==> src/rtl/cla_pkg.sv <==
// Shared types and look-ahead helpers for the 64-bit carry-look-ahead adder.
package cla_pkg;

   localparam int unsigned CLA_WIDTH   = 64;
   localparam int unsigned CLA_GROUP   = 4;
   localparam int unsigned CLA_NGROUPS = CLA_WIDTH / CLA_GROUP;

   typedef logic [CLA_WIDTH-1:0] word_t;

   typedef struct packed {
      logic g;
      logic p;
   } gp_t;

   // Carry-ins of four adjacent blocks, fully expanded so no block waits on its neighbour.
   function automatic logic [3:0] cla4_cin(input gp_t [3:0] gp, input logic cin);
      logic [3:0] c;
      c[0] = cin;
      c[1] = gp[0].g | (gp[0].p & cin);
      c[2] = gp[1].g | (gp[1].p & gp[0].g) | (gp[1].p & gp[0].p & cin);
      c[3] = gp[2].g | (gp[2].p & gp[1].g) | (gp[2].p & gp[1].p & gp[0].g)
           | (gp[2].p & gp[1].p & gp[0].p & cin);
      return c;
   endfunction

   // Merged generate/propagate of four adjacent blocks.
   function automatic gp_t gp4(input gp_t [3:0] gp);
      gp_t r;
      r.g = gp[3].g | (gp[3].p & gp[2].g) | (gp[3].p & gp[2].p & gp[1].g)
          | (gp[3].p & gp[2].p & gp[1].p & gp[0].g);
      r.p = gp[3].p & gp[2].p & gp[1].p & gp[0].p;
      return r;
   endfunction

endpackage

==> src/rtl/cla_group_4.sv <==
// Combinational 4-bit look-ahead group: local sum plus group generate/propagate.
module cla_group_4
   import cla_pkg::*;
(
   input  logic [3:0] a_i,
   input  logic [3:0] b_i,
   input  logic       cin_i,
   output logic [3:0] sum_o,
   output logic       g_o,
   output logic       p_o
);

   gp_t [3:0]  bit_gp;
   logic [3:0] bit_p;
   logic [3:0] carry;
   gp_t        grp;

   always_comb begin
      bit_gp = '0;
      bit_p  = '0;
      for (int i = 0; i < 4; i++) begin
         bit_gp[i].g = a_i[i] & b_i[i];
         bit_gp[i].p = a_i[i] ^ b_i[i];
         bit_p[i]    = a_i[i] ^ b_i[i];
      end
   end

   // Group G/P depend only on the operands, never on cin, keeping the look-ahead loop-free.
   assign grp   = gp4(bit_gp);
   assign g_o   = grp.g;
   assign p_o   = grp.p;
   assign carry = cla4_cin(bit_gp, cin_i);
   assign sum_o = bit_p ^ carry;

endmodule

==> src/rtl/cla_adder_64.sv <==
// 64-bit two-level carry-look-ahead adder with a single output register stage.
// Build option CLA_CARRY_IN_EN adds a CIN port used as the carry into bit 0.
module cla_adder_64
   import cla_pkg::*;
#(
   parameter int unsigned WIDTH = CLA_WIDTH,
   parameter int unsigned GROUP = CLA_GROUP
) (
   input  logic             clk,
   input  logic             rst,
   input  logic             IN_VALID,
   input  logic [WIDTH-1:0] A,
   input  logic [WIDTH-1:0] B,
`ifdef CLA_CARRY_IN_EN
   input  logic             CIN,
`endif
   output logic [WIDTH-1:0] SUM,
   output logic             CARRY,
   output logic             OUT_VALID
);

   localparam int unsigned NGROUPS = WIDTH / GROUP;
   localparam int unsigned SUPER   = 4;
   localparam int unsigned NSUPER  = NGROUPS / SUPER;

   logic               c0;
   logic [NGROUPS-1:0] grp_g;
   logic [NGROUPS-1:0] grp_p;
   gp_t  [NGROUPS-1:0] grp_gp;
   gp_t  [NSUPER-1:0]  sup_gp;
   gp_t                all_gp;
   logic [NSUPER-1:0]  sup_c;
   logic [NGROUPS-1:0] grp_c;
   logic               carry_c;
   logic [WIDTH-1:0]   sum_c;

   logic [WIDTH-1:0]   sum_d,   sum_q;
   logic               carry_d, carry_q;
   logic               valid_d, valid_q;

`ifdef CLA_CARRY_IN_EN
   assign c0 = CIN;
`else
   assign c0 = 1'b0;
`endif

   for (genvar gi = 0; gi < NGROUPS; gi++) begin : g_grp
      cla_group_4 u_grp (
         .a_i   (A[gi*GROUP +: GROUP]),
         .b_i   (B[gi*GROUP +: GROUP]),
         .cin_i (grp_c[gi]),
         .sum_o (sum_c[gi*GROUP +: GROUP]),
         .g_o   (grp_g[gi]),
         .p_o   (grp_p[gi])
      );
   end

   // Second level: super-block G/P, super-block carry-ins, then every group carry-in.
   always_comb begin
      grp_gp = '0;
      sup_gp = '0;
      grp_c  = '0;
      for (int i = 0; i < int'(NGROUPS); i++) begin
         grp_gp[i].g = grp_g[i];
         grp_gp[i].p = grp_p[i];
      end
      for (int s = 0; s < int'(NSUPER); s++) begin
         sup_gp[s] = gp4(grp_gp[s*SUPER +: SUPER]);
      end
      sup_c   = cla4_cin(sup_gp, c0);
      for (int s = 0; s < int'(NSUPER); s++) begin
         grp_c[s*SUPER +: SUPER] = cla4_cin(grp_gp[s*SUPER +: SUPER], sup_c[s]);
      end
      all_gp  = gp4(sup_gp);
      carry_c = all_gp.g | (all_gp.p & c0);
   end

   // Result is captured only for valid operands; otherwise the last result is held.
   always_comb begin
      sum_d   = sum_q;
      carry_d = carry_q;
      valid_d = IN_VALID;
      if (IN_VALID) begin
         sum_d   = sum_c;
         carry_d = carry_c;
      end
   end

   always_ff @(posedge clk) begin
      if (rst) begin
         sum_q   <= '0;
         carry_q <= 1'b0;
         valid_q <= 1'b0;
      end else begin
         sum_q   <= sum_d;
         carry_q <= carry_d;
         valid_q <= valid_d;
      end
   end

   assign SUM       = sum_q;
   assign CARRY     = carry_q;
   assign OUT_VALID = valid_q;

endmodule

==> config.mk <==
export PLATFORM = ihp-sg13g2
export DESIGN_NAME = cla_adder_64
export DESIGN_NICKNAME = d
export VERILOG_FILES = /design/src/rtl/cla_pkg.sv /design/src/rtl/cla_group_4.sv /design/src/rtl/cla_adder_64.sv
export SDC_FILE = /design/constraint.sdc
export NUM_CORES = 1
export LEC_CHECK = 0
export BUFFER_PORTS_ARGS = -buffer_cell sg13g2_buf_2
export CAP_MARGIN = 40
export CELL_PAD_IN_SITES_DETAIL_PLACEMENT = 0
export CELL_PAD_IN_SITES_GLOBAL_PLACEMENT = 2
export CORE_UTILIZATION = 35
export DETAILED_ROUTE_END_ITERATION = 8
export GPL_TIMING_DRIVEN = 0
export PLACE_DENSITY_LB_ADDON = 0.1
export SYNTH_ARGS = -nofsm -noshare
export SYNTH_HDL_FRONTEND = slang
export SYNTH_SLANG_ARGS = --single-unit
==> constraint.sdc <==
create_clock -name clk -period 4.7 [get_ports clk]
set_input_delay 0.47 -clock clk [delete_from_list [all_inputs] [get_ports clk]]
set_output_delay 0.47 -clock clk [all_outputs]
set_load 0.005 [all_outputs]
==> flow_results.org, run 1 <==
** Status
- Status :: finished with violations
- The checks that failed: max-fanout violations.

** Die
- The floorplan has 47 rows.
- During I/O placement, the number of pins put on the boundary was about 200.
- For this floorplan the total number of well-tap instances is 0.
- Die Width :: roughly 220 um
- Initial core utilization :: between 30% and 40%
- Die outline height :: 216 um
- Die Outline Area :: ~46000 um2
- Area of the placeable core :: 32000 um2

** Worst setup path
- WP data arrival :: around 2.9 ns
- Critical path class :: primary input to flip-flop
- Longest individual stage delay on the worst path :: 0.31 ns
- On the critical path the largest part of the delay comes from simple AND/OR/NAND/NOR gates.
- In this run the worst path has a maximum fanout of 6.
- Cells traversed along the worst timing path :: buf_2 > xnor2_1 > nor3_1 > a221oi_1 > nand4_1 > nand4_1 > and4_1 > buf_1 > nor2_1 > a221oi_1 > buf_1 > nor3_1 > nor4_1 > mux2_1 > nor2_1
- Slowest stage cell on the critical path :: sg13g2_nand4_1
- STA classifies the critical path endpoint as a flip-flop.
- The critical path contains buffers and inverters numbering 3 combined.
- The worst setup path is launched from a primary input.
- Required time of the worst setup path :: about 4.9 ns

** Routing
- Via density per instance :: between 5 and 6
- DR WL Metal4 :: 454 um
- Once detail routing completed, the nets flagged for antenna violations numbered 0.
- The detailed router put a total of approximately 18 mm of wire on Metal2.
- DR vias :: between 6000 and 7000
- In this run, the number of DRC markers left after iteration 0 of detailed routing was 366.
- Number of design rule violations left after detail routing :: 0
- In the detailed route, the total length drawn on Metal3 is around 15 mm.
- Dividing the detail-routed wire length by the instance count gives ~28 um.
- Total Wirelength :: 33.1 mm
- The first TritonRoute pass finished after 5 iterations.

** Clock network
- Clock tree root buffer cell :: sg13g2_buf_8
- The number of gates resized after CTS was 0.
- Number of clock buffers inserted by TritonCTS :: 17
- Maximum buffer depth of the clock tree :: 2
- Later-pin clock latency in the skew report :: 0.30 ns
- Clock-pin slew was measured on the worst setup and hold paths at 0.03 ns.
- For this design, the CTS-stage hold fixing added 0 buffers.
- In this run the number of H-tree levels came out at 4.
- Once the clock tree was built, the setup fixing pass inserted 0 buffers.
- Number of sinks on the clock net :: 66
- TritonCTS built the clock tree.

** Power and ir drop
- Across the VDD grid, the largest voltage drop is approximately 2.1 mV.
- Power Dens Cells :: between 100 and 150 nW/um2
- Summed over all cells, the static leakage comes to 1.15 uW.

** Synthesis
- Number of storage elements in the synthesis netlist :: 66
- In the synthesized netlist, the number of instances is 900.
- The synthesized design spends more area on one cell type than any other, namely sg13g2_dfrbpq_1.
- After synthesis, the largest area contributor takes up 28.3% of total cell area.
- Ranking of synthesized cells by area :: sg13g2_dfrbpq_1 28%, sg13g2_xnor2_1 9.2%, sg13g2_nor2_1 7.6%, sg13g2_a21oi_1 7.0%, sg13g2_o21ai_1 5.5%
- Sequential cells were found to cover between 20% and 30% of the synthesized design area.
- In this run the mean area of a mapped cell was roughly 13 um2.
- The cell area that synthesis handed to floorplanning was around 11000 um2.
- The number of different library cells used by synthesis comes to 36.
- Synth warnings :: 1

** Place
- Dpl hpwl :: 27.4 mm
- Total of buffers placed on input and output ports :: around 170
- RePlAce Congestion :: ~0.54

** Timing
- The number of hold violations in the final report was 0.
- Number of slew-limit violations in the final report :: 0
- Relative slew slack :: a little under nine tenths
- At the pin with the least slew margin, the transition time is around 0.35 ns.
- Across all hold checks on the routed design, the worst slack comes to roughly 0.29 ns.
- Final setup violating endpoints :: 0
- Across the routed clock network, the largest skew measured is 0 ns.
- Sum Neg Setup Slack :: 0 ns
- The routed design could run at a clock period as short as 2.69 ns.
- In the finished design, the share of the clock period the worst path needs comes to between 50 and 60%.
- Static timing analysis puts the maximum clock frequency at around 370 MHz.
- Setup repair after global routing left no endpoint under its margin.
- The max-fanout violation count came to 1.

** Finish
- In the final layout, the share of cells above drive strength 1 is around 18%.
- The final layout contains around 1300 nets.
- Antenna diode instance count :: 0
- Layout fillers :: between 2000 and 2500
- Leaving out fill and tap cells, the most frequent cells in the layout are 180 x sg13g2_buf_2, 120 x sg13g2_nor2_1, 88 x sg13g2_a21oi_1.
- Leaving out fill and tap cells, the most frequent cell in the layout is sg13g2_buf_2.
- Relative to the synthesized area, the layout overhead comes to 26.5%.

** Global routing
- Largest net degree at the start of global routing :: 17
- Initial antenna violation count :: 0
- The first global-routing pass estimated 48.5 mm of wire.
- Total global-route track usage :: under 10%
- Residual overflow from global routing :: 0
- Vias in the first global route :: 6976

** Min path
- The min-delay analysis places its worst path in the category flip-flop to flip-flop.

** Flow run
- Number of max-capacitance violations reported :: 0
[metal layers]
layer	vias up	track usage (%)	part of all wire [%]
Metal2	3046	23.1	54
Metal3	86	15.4	45
Metal5	-	0	0.018
Metal1	3657	-	-
Metal4	2	0	1.4
[metrics by stage]
| step | utilization (%) | std cells | setup WS, ns | power [uW] | cell area, um2 |
|---|---|---|---|---|---|
| after floorplan | - | 965 | 2.36 | 1130 | 11900 |
| after global placement | 42.0 | 1136 | 1.70 | 1290 | 13400 |
| after detailed placement | 42.6 | 1160 | 1.69 | 1300 | 13600 |
| after CTS | 45.2 | 1191 | 2.00 | 2060 | 14400 |
| after global routing | 45.2 | 1191 | 1.73 | 2140 | 14400 |
| final | 45.2 | 1191 | 2.01 | 2040 | 14400 |
[cell usage after synthesis]
| master | count |
|---|---|
| sg13g2_buf_8 | 3 |
| sg13g2_or3_1 | 9 |
| sg13g2_a221oi_1 | 21 |
| sg13g2_and3_1 | 12 |
| sg13g2_and2_1 | 16 |
| sg13g2_or4_1 | 4 |
| sg13g2_a21oi_1 | 88 |
| sg13g2_or2_1 | 19 |
| sg13g2_nor2_1 | 120 |
| sg13g2_nand2_1 | 65 |
| sg13g2_nor2b_1 | 27 |
| sg13g2_buf_2 | 9 |
| sg13g2_nor3_2 | 2 |
| sg13g2_nor2_2 | 1 |
| sg13g2_nand3_1 | 42 |
| sg13g2_or4_2 | 1 |
| sg13g2_and4_1 | 7 |
| sg13g2_nor3_1 | 40 |
| sg13g2_a21o_1 | 22 |
| sg13g2_nand2_2 | 1 |
| sg13g2_nor4_2 | 3 |
| sg13g2_nor4_1 | 16 |
| sg13g2_tiehi | 1 |
| sg13g2_xor2_1 | 40 |
| sg13g2_inv_1 | 43 |
| sg13g2_a22oi_1 | 13 |
| sg13g2_buf_4 | 1 |
| sg13g2_nand3b_1 | 2 |
| sg13g2_dfrbpq_1 | 66 |
| sg13g2_buf_1 | 42 |
| sg13g2_o21ai_1 | 69 |
| sg13g2_nand4_1 | 8 |
| sg13g2_xnor2_1 | 72 |
| sg13g2_nand2b_1 | 7 |
| sg13g2_mux2_1 | 5 |
| sg13g2_a21oi_2 | 3 |
[sequential cells by signal, indices dropped and copies added, names as in the netlist]
signal,cells
SUM,64
CARRY,1
OUT_VALID,1
[where the power goes]
| group | switching (uW) | internal, uW |
|---|---|---|
| Clock | 225 | 518 |
| Combinational | 249 | 197 |
| Sequential | 18.2 | 830 |
| Total | 493 | 1550 |
[path summary, 6_finish.rpt]
kind | slack [ns] | startpoint | end | cells past startpoint
max | 2.01 | A[5] | SUM[43] | 15
min | 0.29 | SUM[47] | SUM[47] | 2
max reg2reg | 4.13 | SUM[63] | SUM[63] | 3
min reg2reg | 0.29 | SUM[47] | SUM[47] | 2
[area by class of cell]
type                            instances  area, um2  share of cell area, %
Clock buffer                           17        749                   5.19
Tie cell                               66        479                   3.32
Inverter                               43        234                   1.62
Sequential cell                        66       3230                   22.4
Clock inverter                         14       76.2                  0.528
Multi-Input combinational cell        735       7470                   51.7
Timing Repair Buffer                  195       1730                   11.9
Buffer                                 55        472                   3.27
[worst reg2reg max path, delay by kind of cell (launching register included)]
family           cells  stage delay (ns)
flip-flops           1             0.18
AND/OR/NAND/NOR      2             0.20
AO/OA/AOI/OAI        1             0.08
[logic make-up after synthesis]
logic type / Yosys count / synth area share, %
other: 1 / 0.0636
buffers and inverters: 98 / 6.18
multiplexers: 5 / 0.795
AO/OA/AOI/OAI: 216 / 19.2
AND/OR/NAND/NOR: 402 / 31.2
flip-flops: 66 / 28.3
XOR/XNOR: 112 / 14.2
(Power assumes the default switching activity.)
==> run 2, diff against run 1 <==
ABC_AREA = 1   (was unset)
CORE_UTILIZATION = 28   (was 35)
clock period = 2.4 ns   (was 4.7 ns; I/O delays follow)
==> flow_results.org, run 2 <==
** Status
- The flow ran to the end, but the final reports show violations.
- The checks that failed: max-fanout violations, negative setup slack.

** Synthesis
- The biggest area contributor in the post-synthesis netlist is sg13g2_dfrbpq_1.
- The distinct cell type count after synthesis came to 28 (-22%).
- Complex-gate fraction of the synthesized area :: 16.2% (-3.0 points)
- Mean post-synth cell area :: 13.3 um2 (+4.7%)
- The multiplexer share of the synthesized area came to 0% (-0.79 points).
- The post-synthesis xor/xnor area fraction came to 16.6% (+2.4 points).
- Combinational family with the most area after synthesis :: simple AND/OR/NAND/NOR gates
- Simple-gate share of the synthesized area :: 26.0% (-5.2 points)
- Number of storage elements in the synthesis netlist :: 66 (unchanged)
- For this run, the leading register cell type out of synthesis is sg13g2_dfrbpq_1.
- Area share of the largest cell type after synthesis :: 36.0% (+7.6 points)
- The synthesis warning total was 1 (unchanged).
- The total standard cell area after synthesis came to 8990 um2 (-21%).
- Yosys instantiated no cell more often than sg13g2_nand2_1.
- Cells after synthesis :: 677 (-25%)
- Most used standard cells in the synthesized netlist :: 126 x sg13g2_nand2_1, 73 x sg13g2_o21ai_1, 66 x sg13g2_dfrbpq_1
- Post-synthesis sequential area ratio :: 36.0% (+7.6 points)
- Ranking of synthesized cells by area :: sg13g2_dfrbpq_1 36%, sg13g2_nand2_1 10%, sg13g2_xnor2_1 9.0%, sg13g2_xor2_1 7.6%, sg13g2_o21ai_1 7.4%

** Worst setup path
- The signal arrival time at the worst endpoint is 3.67 ns (+0.80 ns).
- Largest fanout on the critical path :: 2 (-4)
- Sort of element at the start of the critical path :: primary input
- For this design, the slowest cell found on the critical path is sg13g2_o21ai_1.
- The stage delay of the slowest cell on the critical path is 0.14 ns (-0.17 ns).
- The critical path is of the primary input to flip-flop type.
- Crit path capture type :: flip-flop
- The critical path data required time was 2.57 ns (-2.31 ns).
- Among the stages of the critical path, the cell type that occurs most often is sg13g2_buf_1.

** Die
- Die Outline Area :: 45900 um2 (-1.3%)
- Ports :: 197 (unchanged)
- The die extent in y was 214 um (-0.66%).
- The die extent in x is 214 um (-0.66%).
- Area of the placeable core :: 31700 um2 (-0.80%)
- The count of standard-cell rows was 47 (unchanged).
- The starting density of the core was 28.3% (-7.4 points).
- The inserted tap cell count is 0 (unchanged).

** Clock network
- Maximum buffer depth of the clock tree :: 2 (unchanged)
- The number of hold buffers added after CTS came to 0 (unchanged).
- Number of sinks on the clock net :: 66 (unchanged)
- Clock tree root buffer cell :: sg13g2_buf_8
- Later-pin clock latency in the skew report :: 0.29 ns (about the same)
- CTS tree :: built
- Clock-pin slew reported for the worst setup and hold paths after clock tree synthesis :: 0.03 ns (about the same)
- The number of CTS-inserted buffers came to 17 (unchanged).
- H-tree depth reported by CTS :: 4 (unchanged)

** Routing
- The post-detailed-route wirelength per cell is 23.5 um (-15%).
- First-pass iteration count of the detailed router :: 4 (-1)
- Via density per instance :: 5.00 (-12%)
- DR vias :: 5766 (-15%)
- The length of routed Metal4 wiring was 921 um (+100%).
- The wire length on Metal3 was 11.7 mm (-22%).
- Number of design rule violations left after detail routing :: 0 (unchanged)
- Wire length on Metal2 :: 14.6 mm (-18%)
- Number of antenna-violating nets in the routed design :: 0 (unchanged)
- The number of DRC markers in iteration 0 came to 259 (-29%).
- Total Wirelength :: 27.1 mm (-18%)

** Global routing
- Global-route wire length before repair :: 39.4 mm (-19%)
- The via count of the first global-routing pass is 5975 (-14%).
- Initial antenna violation count :: 0 (unchanged)
- Total global-route track usage :: 7.70% (-1.7 points)
- The maximum number of pins on one net before global-route repair came to 17 (unchanged).
- The total congestion overflow came to 0 (unchanged).

** Min path
- In this run the worst hold path is classified as primary input to flip-flop.

** Timing
- Worst-case hold slack :: 0.0896 ns (-0.201 ns)
- The number of pins exceeding their max-slew limit in the final report is 0 (unchanged).
- The headroom to the max-slew limit is 91.1% (+4.9 points).
- Final setup violating endpoints :: 40 (+40)
- Peak clock frequency supported by timing :: roughly 290 MHz
- Final hold violation count :: 0 (unchanged)
- In the finished design, the share of the clock period the worst path needs comes to 146%.
- Pins over their fanout limit :: 1 (unchanged)
- Largest clock skew in the final design :: 0 ns (unchanged)
- RSZ-0062 raised after global routing :: yes
- Final worst setup slack :: -1.09 ns (-3.10 ns)
- For the finished layout, the period the worst path requires is between 3 and 4 ns.
- The slew at the pin closest to its max-slew limit was 0.223 ns (-0.123 ns).

** Flow run
- The number of maximum-capacitance constraint violations came to 0 (unchanged).

** Place
- Dpl hpwl :: 21.0 mm (-23%)
- Total of buffers placed on input and output ports :: 195 (+14%)
- The placed instance count came to 957 (-18%).
- RePlAce Congestion :: 0.538 (+0.45%)

** Power and ir drop
- The worst voltage drop across the vdd grid came to 14.6 mV (+590%).
- Power Dens Cells :: 290 nW/um2 (+110%)
- The leakage power is 1.20 uW (+3.8%).

** Finish
- Area Overhead vs Synth :: 52.7%
- Count of non-filler cells in the finished layout :: 1153 (-3.2%)
- The core utilization of the finished layout came to 43.3% (-1.9 points).
- The flip-flop count of the largest register, all copies and words added was 64 (unchanged).
- Leading cell type in the layout, fill and taps excluded :: sg13g2_buf_2
- In the layout the commonest cells are 211 x sg13g2_buf_2, 178 x sg13g2_buf_1, 110 x sg13g2_nand2_1.
- The count of nets after finishing is 1272 (-2.9%).
- Antenna diode instance count :: 0 (unchanged)
- The share of cells above drive strength 1 is 26.8% (+9.0 points).
-- run 2: cells by family after synthesis --
logic type,after synthesis
compound gates,155
xor+xnor,103
buf+inv,77
flops,66
other cells,1
simple gates,275
-- run 2: final timing paths --
| path | cells past startpoint | from | slack (ns) | end |
|---|---|---|---|---|
| max | 48 | B[0] | -1.09 | SUM[4] |
| min | 2 | rst | 0.09 | OUT_VALID |
| max reg2reg | 2 | SUM[63] | 1.91 | SUM[63] |
| min reg2reg | 2 | SUM[55] | 0.31 | SUM[55] |
-- run 2: routing by layer --
layer | part of all wire, % | vias to the layer above | GRT usage (%)
Metal1 | - | 3142 | -
Metal2 | 54 | 2503 | 18.9
Metal3 | 43 | 119 | 12.0
Metal4 | 3.4 | 2 | 0.655
Metal5 | 0.0037 | - | 0
-- run 2: stage by stage --
| stage | setup TNS [ns] | instance area [um2] | total power (uW) | worst slack (ns) |
|---|---|---|---|---|
| global route | -32.85 | 13700 | 4160 | -1.31 |
| floorplan | -11.74 | 9480 | 2070 | -0.694 |
| global placement | -31.59 | 11200 | 2350 | -1.26 |
| finish | -20.45 | 13700 | 3970 | -1.09 |
| detailed placement | -33.59 | 11400 | 2370 | -1.31 |
| CTS | -20.23 | 13300 | 3940 | -0.832 |
-- run 2: what timing repair did --
item | in CTS | in global routing
resized for setup | 25 | 34
endpoints found under the hold margin | 0 | 0
endpoints found under the setup margin | 38 | 45
setup buffers | 133 | 89
pin swaps | 12 | 20
-- run 2: power by group --
group          total (uW)  switching (uW)  internal, uW
logic                 872             436           436
registers            1660            39.1          1620
clock network        1440             426          1010
total                3970             901          3070
-- run 2: layout make-up --
class | count | area (um2)
Multi-Input combinational cell | 533 | 5360
Sequential cell | 66 | 3230
Buffer | 21 | 152
Tie cell | 66 | 479
Fill cell | 2078 | 18000
Inverter | 56 | 308
Clock buffer | 17 | 749
Clock inverter | 14 | 76.2
Timing Repair Buffer | 380 | 3370
-- run 2: worst max-delay path, delay by kind of cell --
kind / cells / cell delay [ns]
compound gates: 2 / 0.21
xor+xnor: 1 / 0.09
simple gates: 5 / 0.27
buf+inv: 40 / 2.86
